**config.mk**
```make
export PLATFORM = asap7
export DESIGN_NAME = prng_feed
export DESIGN_NICKNAME = d
export VERILOG_FILES = /design/src/rtl/mask_pkg.sv /design/src/rtl/lfsr_step.sv /design/src/rtl/prng_feed.sv
export SDC_FILE = /design/constraint.sdc
export NUM_CORES = 1
export LEC_CHECK = 0
export BUFFER_PORTS_ARGS = -buffer_cell BUFx2_ASAP7_75t_R
export CORE_MARGIN = 1.5
export CORE_UTILIZATION = 60
export CORNER = TC
export CTS_BUF_LIST = BUFx16f_ASAP7_75t_R
export DETAILED_ROUTE_END_ITERATION = 12
export PLACE_DENSITY = 0.85
export SLEW_MARGIN = 40
export SYNTH_ARGS = -nofsm -noshare
export SYNTH_HDL_FRONTEND = slang
export SYNTH_SLANG_ARGS = --single-unit
```
**constraint.sdc**
```tcl
# times in ps, capacitances in fF
create_clock -name in_clock -period 580 [get_ports in_clock]
set_clock_uncertainty 5 [all_clocks]
set_input_delay 58 -clock in_clock [delete_from_list [all_inputs] [get_ports in_clock]]
set_output_delay 58 -clock in_clock [all_outputs]
set_load 1 [all_outputs]
```
**src/rtl/mask_pkg.sv**
```systemverilog
// Shared definitions for the masked AES randomness path:
// LFSR constants, producer state encoding, mask generator sizing.
package mask_pkg;

  localparam int LFSR_W = 64;
  localparam logic [LFSR_W-1:0] TAP_MASK = 64'hD800_0000_0000_0000;

  typedef enum logic [1:0] {
    IDLE,
    WARMUP,
    RUN
  } state_t;

  function automatic int num_needed(input int shares);
    int n;
    case (shares)
      2: n = 1;
      3: n = 2;
      4: n = 4;
      5: n = 5;
      default: n = 1;
    endcase
    return n;
  endfunction

endpackage

```
**src/rtl/lfsr_step.sv**
```systemverilog
// Combinational unroll of STEPS Galois shifts of the 64-bit LFSR
// (x^64+x^63+x^61+x^60+1, right-shifting form).
module lfsr_step
  import mask_pkg::*;
#(
  parameter int STEPS = 1
) (
  input  logic [LFSR_W-1:0] state,
  output logic [LFSR_W-1:0] next
);

  // Apply the shift-and-conditional-xor STEPS times in one cycle
  always_comb begin
    logic [LFSR_W-1:0] s;
    s = state;
    for (int i = 0; i < STEPS; i++) begin
      s = {1'b0, s[LFSR_W-1:1]} ^ (s[0] ? TAP_MASK : '0);
    end
    next = s;
  end

endmodule

```
**src/rtl/prng_feed.sv**
```systemverilog
// Seeded LFSR word producer feeding the share-zero mask generators;
// discards a warm-up prefix after every seed load.
module prng_feed
  import mask_pkg::*;
#(
  parameter int NUM_SHARES    = 2,
  parameter int BIT_WIDTH     = 2,
  parameter int NUM_WORDS     = num_needed(NUM_SHARES),
  parameter int WARMUP_CYCLES = 16
) (
  input  logic                                in_clock,
  input  logic                                in_reset,
  input  logic [LFSR_W-1:0]                   in_seed,
  input  logic                                in_seed_valid,
  output logic                                out_seed_ready,
  output logic [NUM_WORDS-1:0][BIT_WIDTH-1:0] out_random,
  output logic                                out_valid,
  input  logic                                in_ready
);

  localparam int NB = NUM_WORDS * BIT_WIDTH;

  if (NUM_SHARES < 2 || NUM_SHARES > 5) begin : g_bad_shares
    $error("prng_feed: NUM_SHARES must be 2..5");
  end
  if (NB > LFSR_W) begin : g_bad_width
    $error("prng_feed: NUM_WORDS*BIT_WIDTH exceeds 64");
  end
  if (WARMUP_CYCLES < 1 || WARMUP_CYCLES > 255) begin : g_bad_warm
    $error("prng_feed: WARMUP_CYCLES must be 1..255");
  end

  state_t            state;
  state_t            state_nxt;
  logic [LFSR_W-1:0] lfsr;
  logic [LFSR_W-1:0] lfsr_adv;
  logic [7:0]        cnt;
  logic              seed_acc;

  lfsr_step #(
    .STEPS(NB)
  ) u_step (
    .state(lfsr),
    .next (lfsr_adv)
  );

  assign seed_acc   = in_seed_valid && out_seed_ready;
  assign out_random = lfsr[NB-1:0];

  // State register
  always_ff @(posedge in_clock or posedge in_reset) begin
    if (in_reset) state <= IDLE;
    else          state <= state_nxt;
  end

  // Next-state: seed accept wins over any transfer in RUN
  always_comb begin
    state_nxt = state;
    unique case (state)
      IDLE:    if (seed_acc) state_nxt = WARMUP;
      WARMUP:  if (cnt == 8'd1) state_nxt = RUN;
      RUN:     if (seed_acc) state_nxt = WARMUP;
      default: state_nxt = IDLE;
    endcase
  end

  // Output decode of the registered state only
  always_comb begin
    out_seed_ready = 1'b0;
    out_valid      = 1'b0;
    unique case (state)
      IDLE:    out_seed_ready = 1'b1;
      WARMUP:  out_seed_ready = 1'b0;
      RUN: begin
        out_seed_ready = 1'b1;
        out_valid      = 1'b1;
      end
      default: out_seed_ready = 1'b0;
    endcase
  end

  // LFSR and warm-up counter; zero seed remapped to avoid the stuck state
  always_ff @(posedge in_clock or posedge in_reset) begin
    if (in_reset) begin
      lfsr <= '0;
      cnt  <= '0;
    end else if (seed_acc) begin
      lfsr <= (in_seed == '0) ? 64'h1 : in_seed;
      cnt  <= 8'(WARMUP_CYCLES);
    end else if (state == WARMUP) begin
      lfsr <= lfsr_adv;
      cnt  <= cnt - 8'd1;
    end else if (state == RUN && in_ready) begin
      lfsr <= lfsr_adv;
    end
  end

endmodule

```
Word-level counts from Yosys, hierarchy flattened
Index checks and enable logic that the tools add are counted.

Flip-flop bits (word level): 74. Bits in latches: 0. Bits in writable memories: 0. ROM bits: 0. Input port bits: 68. Output and inout bits: 4. Logic and storage cells: 32. Memories: 0.

Add/subtract/negate cells: 1. Multiply operators: 0. Div/mod/pow operators: 0. $lt $le $gt $ge: 0. Equal/unequal tests: 5. Shifts and indexed selects: 0. Multiplexer cells: 13. Bitwise operators: 2. Reductions and logical operators: 8.

Operator list (number): $mux W64 (6); $xor A63 B64 Y64 (2); $logic_not A64 Y1 (1); $mux W8 (2); $eq A8 B1 Y1 const B (1); $sub A8 B1 Y8 const B (1); $mux W2 (2); $pmux W2 S2 (1); $reduce_bool A3 Y1 (1); $eq A2 B1 Y1 const B (1); $eq A2 B2 Y1 const B (1); $logic_and A1 B1 Y1 (2); $logic_not A2 Y1 (1); $mux W1 (2); $ne A2 B1 Y1 const B (1); $ne A2 B2 Y1 const B (1); $reduce_and A2 Y1 (1); $reduce_bool A2 Y1 (1); $reduce_or A2 Y1 (1).

Logic depth before layout (Yosys ltp)
Gate-level depths: netlist of run 1.

Word-level depth: 7. Depth in mapped cells: 7. Mapped depth without buffers: 5.

Hierarchy
From an unflattened synthesis of run 1, not the netlist that was laid out.

Cell total of the unflattened synthesis: 557. Area, all modules: 68.788 µm².

Modules (own cells, without submodules): prng_feed (instances 1, cells an instance 493, area an instance 63.671 µm², seq. area each 28.052 µm²); lfsr_step (instances 1, cells an instance 64, area an instance 5.118 µm², seq. area each 0.000 µm²).

Least setup slack after synthesis of run 1
OpenSTA, ideal clock, no wires.

Path type: register to register. From: reg state[0]. To: reg lfsr[1]. Setup time: 25.9 ps. Data arrival time: 232.2 ps. Required time: 549.1 ps. Path slack: 316.9 ps. Cell stages (with the launch flop): 8. Buffers on the path: 3. Clock period less this slack: 263.1 ps. Path through: DFFASRHQNx1 BUFx3 AND2x2 BUFx3 BUFx3 NAND2x1 OA211x2 AOI21x1.

Word-level cells in the longest chain between the ends: 5. Elaborated cells between the ends (all ways): 10. Those cells by class: 2 x eq/ne; 3 x mux; 5 x reduce/logical.

Ends and longest elaborated chain: from (decl) (RTL line prng_feed.sv:33) `state_t state;`; from (signal assigned) (RTL line prng_feed.sv:53) `else state <= state_nxt;`; $eq A2 B2 Y1 / $logic_not A2 Y1 (equally long branches) (RTL line prng_feed.sv:71, prng_feed.sv:93); $reduce_or A2 Y1 (no line); $mux W1 (RTL line prng_feed.sv:71) `unique case (state)`; $logic_and A1 B1 Y1 (RTL line prng_feed.sv:47) `assign seed_acc = in_seed_valid && out_seed_ready;`; $reduce_bool A3 Y1 (no line) / $mux W64 (equally long branches); to (signal assigned) (RTL line prng_feed.sv:88) `lfsr <= (in_seed == '0) ? 64'h1 : in_seed;`; to (signal assigned) (RTL line prng_feed.sv:91) `lfsr <= lfsr_adv;`; to (signal assigned) (RTL line prng_feed.sv:94) `lfsr <= lfsr_adv;`; to (decl) (RTL line prng_feed.sv:35) `logic [LFSR_W-1:0] lfsr;`.

Parallel ways exist; a longest one is shown, timed or not. A chain may end at the register's enable or synchronous reset.

Worst setup path in the final report of run 1
From: reg state[0]. To: reg lfsr[16].

The elaborated chain is that of the path after synthesis.

==> results by group, run 1 <==
Outcome
  – Status: finished clean

Setup path
  – WP data required: 595 ps
  – Critical Path Max Stage Delay: roughly 95 ps
  – R2r startpoint: state[0]$_DFFE_PP0P_
  – RR Endpoint: lfsr[16]$_DFFE_PP0P_
  – Crit path cell chain: AND2x2 > BUFx3 > NAND2x1 > OA211x2 > AOI21x1
  – CP top delay family: simple AND/OR/NAND/NOR gates
  – CP Capture Type: flip-flop
  – R2R Setup Slk: approximately 200 ps
  – Setup Crit Path Kind: reg -> reg
  – Worst path bufs/invs: 1
  – Worst setup SP type: flip-flop
  – Cell count of the worst reg-to-reg path: 5
  – Crit Path Max Fanout: 35
  – Slowest-stage cell, CP: DFFASRHQNx1
  – Critical Path AT: 391 ps

Synthesis
  – Post-synthesis simple-gate area fraction: approximately 16%
  – Compound-gate portion of the synthesized area: between 20% and 30%
  – Adder-cell share of the synthesized area: 0%
  – Yosys top cell by area: DFFASRHQNx1
  – Yosys top cell area share: just under 50%
  – Main combinational cell family by area after synthesis: compound AO/OA/AOI/OAI gates
  – Mapped Area: about 58 µm²
  – Main area contributors after synthesis: DFFASRHQNx1 48%, OA211x2 13%, AOI21x1 12%, NAND2x1 10%, BUFx2 2.8%
  – Ys async rst share: 100%
  – Xor/xnor share of the synthesized area: 1.94%
  – Yosys reg bits: 74
  – Ys Warns: 1
  – Syn Inst Count: about 370
  – Synth Flop Type: DFFASRHQNx1
  – Post-Syn Area per Cell: between 0.15 and 0.2 µm²
  – Synth unique cells: 26
  – Sequential area share after synthesis: 48.4%

Drt
  – Wl on M2: between 300 and 400 µm
  – WL final: 1160 µm
  – DR vias: just over 4000
  – DRC: 0
  – Number of DRC markers in iteration 0: 171
  – DRT Pass-1 Iters: 4
  – Vias per std cell: about 7
  – Wire length on M4: 116 µm
  – WL M3: 596 µm
  – Top sig layer: M5
  – Wire per inst: 2.02 µm
  – Antenna Nets Post-Route: 0

Placement
  – Placed cells: 560
  – # port buffers: 71
  – Dpl hpwl: 843 µm
  – Final GP Congestion: 0.540

Global route
  – Total track usage: 8.83%
  – GRT overflow: 0
  – Largest net degree at the start of global routing: 65
  – Global-route wire length before repair: 1920 µm
  – Vias in the first global route: approximately 4000

Hold path
  – Hold WC Path Type: in -> async

STA
  – Hold slack: 37.6 ps
  – Worst slew pin tran: ~220 ps
  – Post-Route Setup TNS: 0 ps
  – Fin crit period: about 380 ps
  – RSZ-0062 raised after global routing: false
  – Max Fclk: 2660 MHz
  – Tcrit/Tclk final: around 65%
  – Fin. Hold Viols: 0
  – Pins Over Slew Limit: 0
  – Setup-failing EPs final: 0
  – Relative slew slack: 30.4%

Clocking
  – Cts bufs inserted: 9
  – H-tree levels: 3
  – Post-CTS Hold Buffers: 0
  – CTS max path bufs: 2
  – CTS Root Cell: BUFx16f
  – TritonCTS clock tree: done
  – Clk Latency, worst-skew pair: 46 ps
  – Clk pin slew, worst setup/hold paths: 11 ps
  – Clock sink count: 74
  – Post-CTS setup buffers: 0
  – # resized after CTS: 0

Power
  – Leak: 45.9 nW
  – Maximum vdd drop: approximately 4.5 mV
  – Power Dens Cells: roughly 13000 nW/µm²

Die
  – Chip height: 12.8 µm
  – Top Ports: 72
  – Initial core utilization: 62.8%
  – Core ar.: 92.4 µm²
  – Number of cell rows: 35
  – DIE AREA: 165 µm²
  – Die X: 12.8 µm

Cells and area
  – Fin cells: approximately 580
  – Layout Utilization: 76.0%
  – Share of cells above drive strength 1: between 30% and 40%
  – # diodes: 0
  – P&R area growth vs syn: 21.1%
  – Most frequent cells in the layout: 74 x DFFASRHQNx1, 74 x TIEHIx1, 71 x BUFx2
  – Total Nets Final: 571

Run
  – Max-cap violations: 0
[kinds of logic after synthesis]
family,after synthesis
compound gates,142
flops,74
xor+xnor,7
other cells,1
buf+inv,46
simple gates,102
[metrics by stage]
step,power [mW],instance area (µm²),worst slack [ps]
finish,0.880,70.2,204
global route,0.910,70.2,189
CTS,0.875,69.8,208
detailed placement,0.700,66.5,213
global placement,0.692,66.5,219
floorplan,0.665,61.2,317
[per-layer routing]
metal | up-vias | global-route usage, %
M7 | - | 0
M3 | 270 | 18.1
M4 | 50 | 2.22
M6 | 0 | 0
M2 | 2307 | 19.3
M1 | 1529 | -
M5 | 0 | 3.53
[state kept, by name, summed over array words and instances, names as in the netlist]
register	cells
cnt	8
lfsr	64
state	2
[power breakdown]
group | total (mW) | switching, mW | internal, mW
combinational | 0.363 | 0.174 | 0.189
sequential | 0.342 | 0.0666 | 0.275
clock | 0.175 | 0.0656 | 0.110
[layout make-up]
class / instances / area (µm²)
clock buffer: 9 / 2.89
clock inverter: 6 / 0.423
fill: 453 / 22.1
inverter: 16 / 0.729
multi-input combinational: 251 / 26.9
sequential: 74 / 28.1
tap: 70 / 2.04
tie: 74 / 3.24
timing repair buffer: 77 / 5.98
[cells in the mapped netlist (2+ instances only)]
cell type / count
XNOR2x2: 6
AND3x1: 4
NAND2x1: 67
AO21x1: 12
INVx1: 16
OA211x2: 64
BUFx2: 22
OR2x2: 3
OR5x1: 8
AND4x1: 2
AND5x1: 2
BUFx3: 7
DFFASRHQNx1: 74
AOI211x1: 3
OR4x1: 10
AOI21x1: 59
AND2x2: 4
[how the worst max path moves through the flow]
stage | from | depth (start not counted) | slack (ps) | to
after global placement | state[0]$_DFFE_PP0P_ | 5 | 219 | lfsr[11]$_DFFE_PP0P_
after detailed placement | state[0]$_DFFE_PP0P_ | 5 | 213 | lfsr[11]$_DFFE_PP0P_
after CTS | state[0]$_DFFE_PP0P_ | 5 | 208 | lfsr[11]$_DFFE_PP0P_
after floorplan | state[0]$_DFFE_PP0P_ | 7 | 317 | lfsr[1]$_DFFE_PP0P_
final | state[0]$_DFFE_PP0P_ | 5 | 204 | lfsr[16]$_DFFE_PP0P_
after global routing | state[0]$_DFFE_PP0P_ | 5 | 189 | lfsr[14]$_DFFE_PP0P_
No activity file was read; power rests on OpenSTA's default activity.
==> inputs of run 2 (changes only) <==
Settings changed: CORE_UTILIZATION 60 to 57, PLACE_DENSITY 0.85 to 0.81.
Clock period 580 ps to 370 ps, I/O delays scaled along.
==> results by group, run 2 (synthesized netlist as in run 1, its figures left out) <==
Die
  – Number of cell rows: 36 (was 35)
  – Initial core utilization: 59.4% (was 62.8%)
  – Core ar.: 97.6 µm² (was 92.4 µm²)
  – Top Ports: 72 (unchanged)
  – DIE AREA: 171 µm² (was 165 µm²)
  – Chip height: 13.1 µm (was 12.8 µm)
  – Die X: 13.1 µm (was 12.8 µm)

Clocking
  – Post-CTS setup buffers: 0 (unchanged)
  – # resized after CTS: 0 (unchanged)
  – Cts bufs inserted: 9 (unchanged)
  – TritonCTS clock tree: done (unchanged)
  – Post-CTS Hold Buffers: 0 (unchanged)
  – Clk Latency, worst-skew pair: 47 ps (was 46 ps)
  – H-tree levels: 3 (unchanged)
  – Clk pin slew, worst setup/hold paths: 11 ps (about the same)
  – Clock sink count: 74 (unchanged)
  – CTS Root Cell: BUFx16f (unchanged)
  – CTS max path bufs: 2 (unchanged)

Setup path
  – WP data required: 387 ps (was 595 ps)
  – Critical Path AT: 326 ps (was 391 ps)
  – Worst setup SP type: flip-flop (unchanged)
  – CP Capture Type: flip-flop (unchanged)
  – Cell count of the worst reg-to-reg path: 6 (was 5)
  – Crit Path Max Fanout: 25 (was 35)
  – Setup Crit Path Kind: reg -> reg (unchanged)
  – R2r startpoint: state[1]$_DFFE_PP0P_ (was state[0]$_DFFE_PP0P_)
  – RR Endpoint: lfsr[43]$_DFFE_PP0P_ (was lfsr[16]$_DFFE_PP0P_)
  – R2R Setup Slk: 61 ps (was 204 ps)

Power
  – Clock network fraction of design power: 20.4% (was 19.9%)
  – Psw: 480 µW (was 306 µW)
  – Gate power share: 41.2% (about the same)
  – Power Dens Cells: 19600 nW/µm² (was 12500 nW/µm²)
  – Leak: 46.2 nW (was 45.9 nW)
  – Flop pwr share: 38.4% (was 38.8%)
  – Switching Share: 34.7% (about the same)
  – Maximum vdd drop: 6.94 mV (was 4.53 mV)
  – Internal Power: 901 µW (was 575 µW)

Drt
  – WL M3: 553 µm (was 596 µm)
  – Wire length on M4: 118 µm (was 116 µm)
  – DRC: 0 (unchanged)
  – Wire per inst: 1.93 µm (was 2.02 µm)
  – DR vias: 4201 (was 4156)
  – DRT Pass-1 Iters: 4 (unchanged)
  – Antenna Nets Post-Route: 0 (unchanged)
  – Number of DRC markers in iteration 0: 164 (was 171)
  – WL final: 1120 µm (was 1160 µm)
  – Wl on M2: 388 µm (was 390 µm)
  – Vias per std cell: 7.23 (was 7.20)

Run
  – Max-cap violations: 0 (unchanged)

Global route
  – Vias in the first global route: 3906 (was 4022)
  – GRT overflow: 0 (unchanged)
  – Global-route wire length before repair: 1830 µm (was 1920 µm)
  – Total track usage: 8.19% (was 8.83%)
  – Largest net degree at the start of global routing: 75 (was 65)

Placement
  – Post-Place Cell Area: 67.1 µm² (was 66.5 µm²)
  – Dpl hpwl: 820 µm (was 843 µm)
  – Dpl ws: 66.1 ps (was 213 ps)
  – # port buffers: 71 (unchanged)
  – Final GP Congestion: 0.521 (was 0.540)

Cells and area
  – Share of cells above drive strength 1: 34.4% (was 33.9%)
  – Cell area after layout: 70.5 µm² (was 70.2 µm²)
  – # diodes: 0 (unchanged)
  – Reg with most FFs: lfsr (unchanged)
  – Max reg flops: 64 (unchanged)
  – Most frequent cells in the layout: 74 x DFFASRHQNx1, 74 x TIEHIx1, 71 x BUFx2 (unchanged)
  – Number of fill cells: 509 (was 453)
  – P&R area growth vs syn: 21.5% (was 21.1%)
  – Total Nets Final: 572 (was 571)
  – Regs by FF count: lfsr: 64 flops, cnt: 8 flops, state: 2 flops (unchanged)

STA
  – Worst slew pin tran: 173 ps (was 223 ps)
  – Tcrit/Tclk final: 83.6% (was 64.8%)
  – Relative slew slack: 45.8% (was 30.4%)
  – Fin crit period: 309 ps (was 376 ps)
  – Worst setup margin: 60.8 ps (was 204 ps)
  – Setup-failing EPs final: 0 (unchanged)
  – Max Fclk: 3230 MHz (was 2660 MHz)
  – RSZ-0062 raised after global routing: false (unchanged)
  – Post-Route Setup TNS: 0 ps (unchanged)
  – Pins Over Slew Limit: 0 (unchanged)
  – Fin. Hold Viols: 0 (unchanged)

Outcome
  – Status: finished clean (unchanged)

Hold path
  – Hold WC Path Type: in -> async (unchanged)
run 2: cell types whose count changed in the layout (fill, tap and decap cells not counted), sizes merged:
cell	delta
BUF	+1
INV	+1
run 2: layout make-up:
type / count / area (µm²) / share of cell area [%]
inverters: 16 / 0.714 / 1.01
flip-flops and latches: 74 / 28.1 / 39.8
clock inverters: 7 / 0.554 / 0.786
multi-input cells: 251 / 26.9 / 38.1
clock buffers: 9 / 2.89 / 4.10
repair buffers: 78 / 6.08 / 8.62
well taps: 72 / 2.10 / 2.98
tie cells: 74 / 3.24 / 4.59
run 2: metal layers:
layer	track usage, %	vias up	part of all wire (%)
M4	2.03	51	11
M7	0	-	0
M1	-	1532	-
M6	0	0	0
M3	16.2	291	49
M5	3.22	0	5.2
M2	18.8	2327	35
run 2: per-stage QoR:
step	hold WS (ps)	power, mW	instances	utilization (%)
after global routing	23.2	1.43	581	72.2
after CTS	22.4	1.38	581	72.2
final	6.06	1.38	581	72.2
after floorplan	49.4	1.04	445	-
after detailed placement	52.0	1.10	565	68.7
after global placement	50.9	1.09	565	68.7
run 2: how the worst max path moves through the flow:
stage / from / to / slack, ps / cells after the start
3_3_place_gp: state[1]$_DFFE_PP0P_ / lfsr[12]$_DFFE_PP0P_ / 72 / 6
2_1_floorplan: state[0]$_DFFE_PP0P_ / lfsr[1]$_DFFE_PP0P_ / 107 / 7
3_5_place_dp: state[1]$_DFFE_PP0P_ / lfsr[20]$_DFFE_PP0P_ / 66 / 6
5_1_grt: state[1]$_DFFE_PP0P_ / lfsr[23]$_DFFE_PP0P_ / 52 / 6
6_report: state[1]$_DFFE_PP0P_ / lfsr[43]$_DFFE_PP0P_ / 61 / 6
4_1_cts: state[1]$_DFFE_PP0P_ / lfsr[13]$_DFFE_PP0P_ / 64 / 6
run 2: worst max-delay path: stages (launching register included):
cell,delay [ps]
DFFASRHQNx1,72
INVx1,21
AO21x1,30
AO21x2,50
BUFx6f,41
OA211x2,44
AOI21x1,14
run 2: power by group through the flow:
stage / clock network (mW) / registers [mW] / logic (mW)
after floorplan: 0 / 0.520 / 0.522
after global placement: 0 / 0.532 / 0.560
after detailed placement: 0 / 0.533 / 0.570
after CTS: 0.282 / 0.530 / 0.571
after global routing: 0.290 / 0.538 / 0.599
final: 0.281 / 0.530 / 0.570
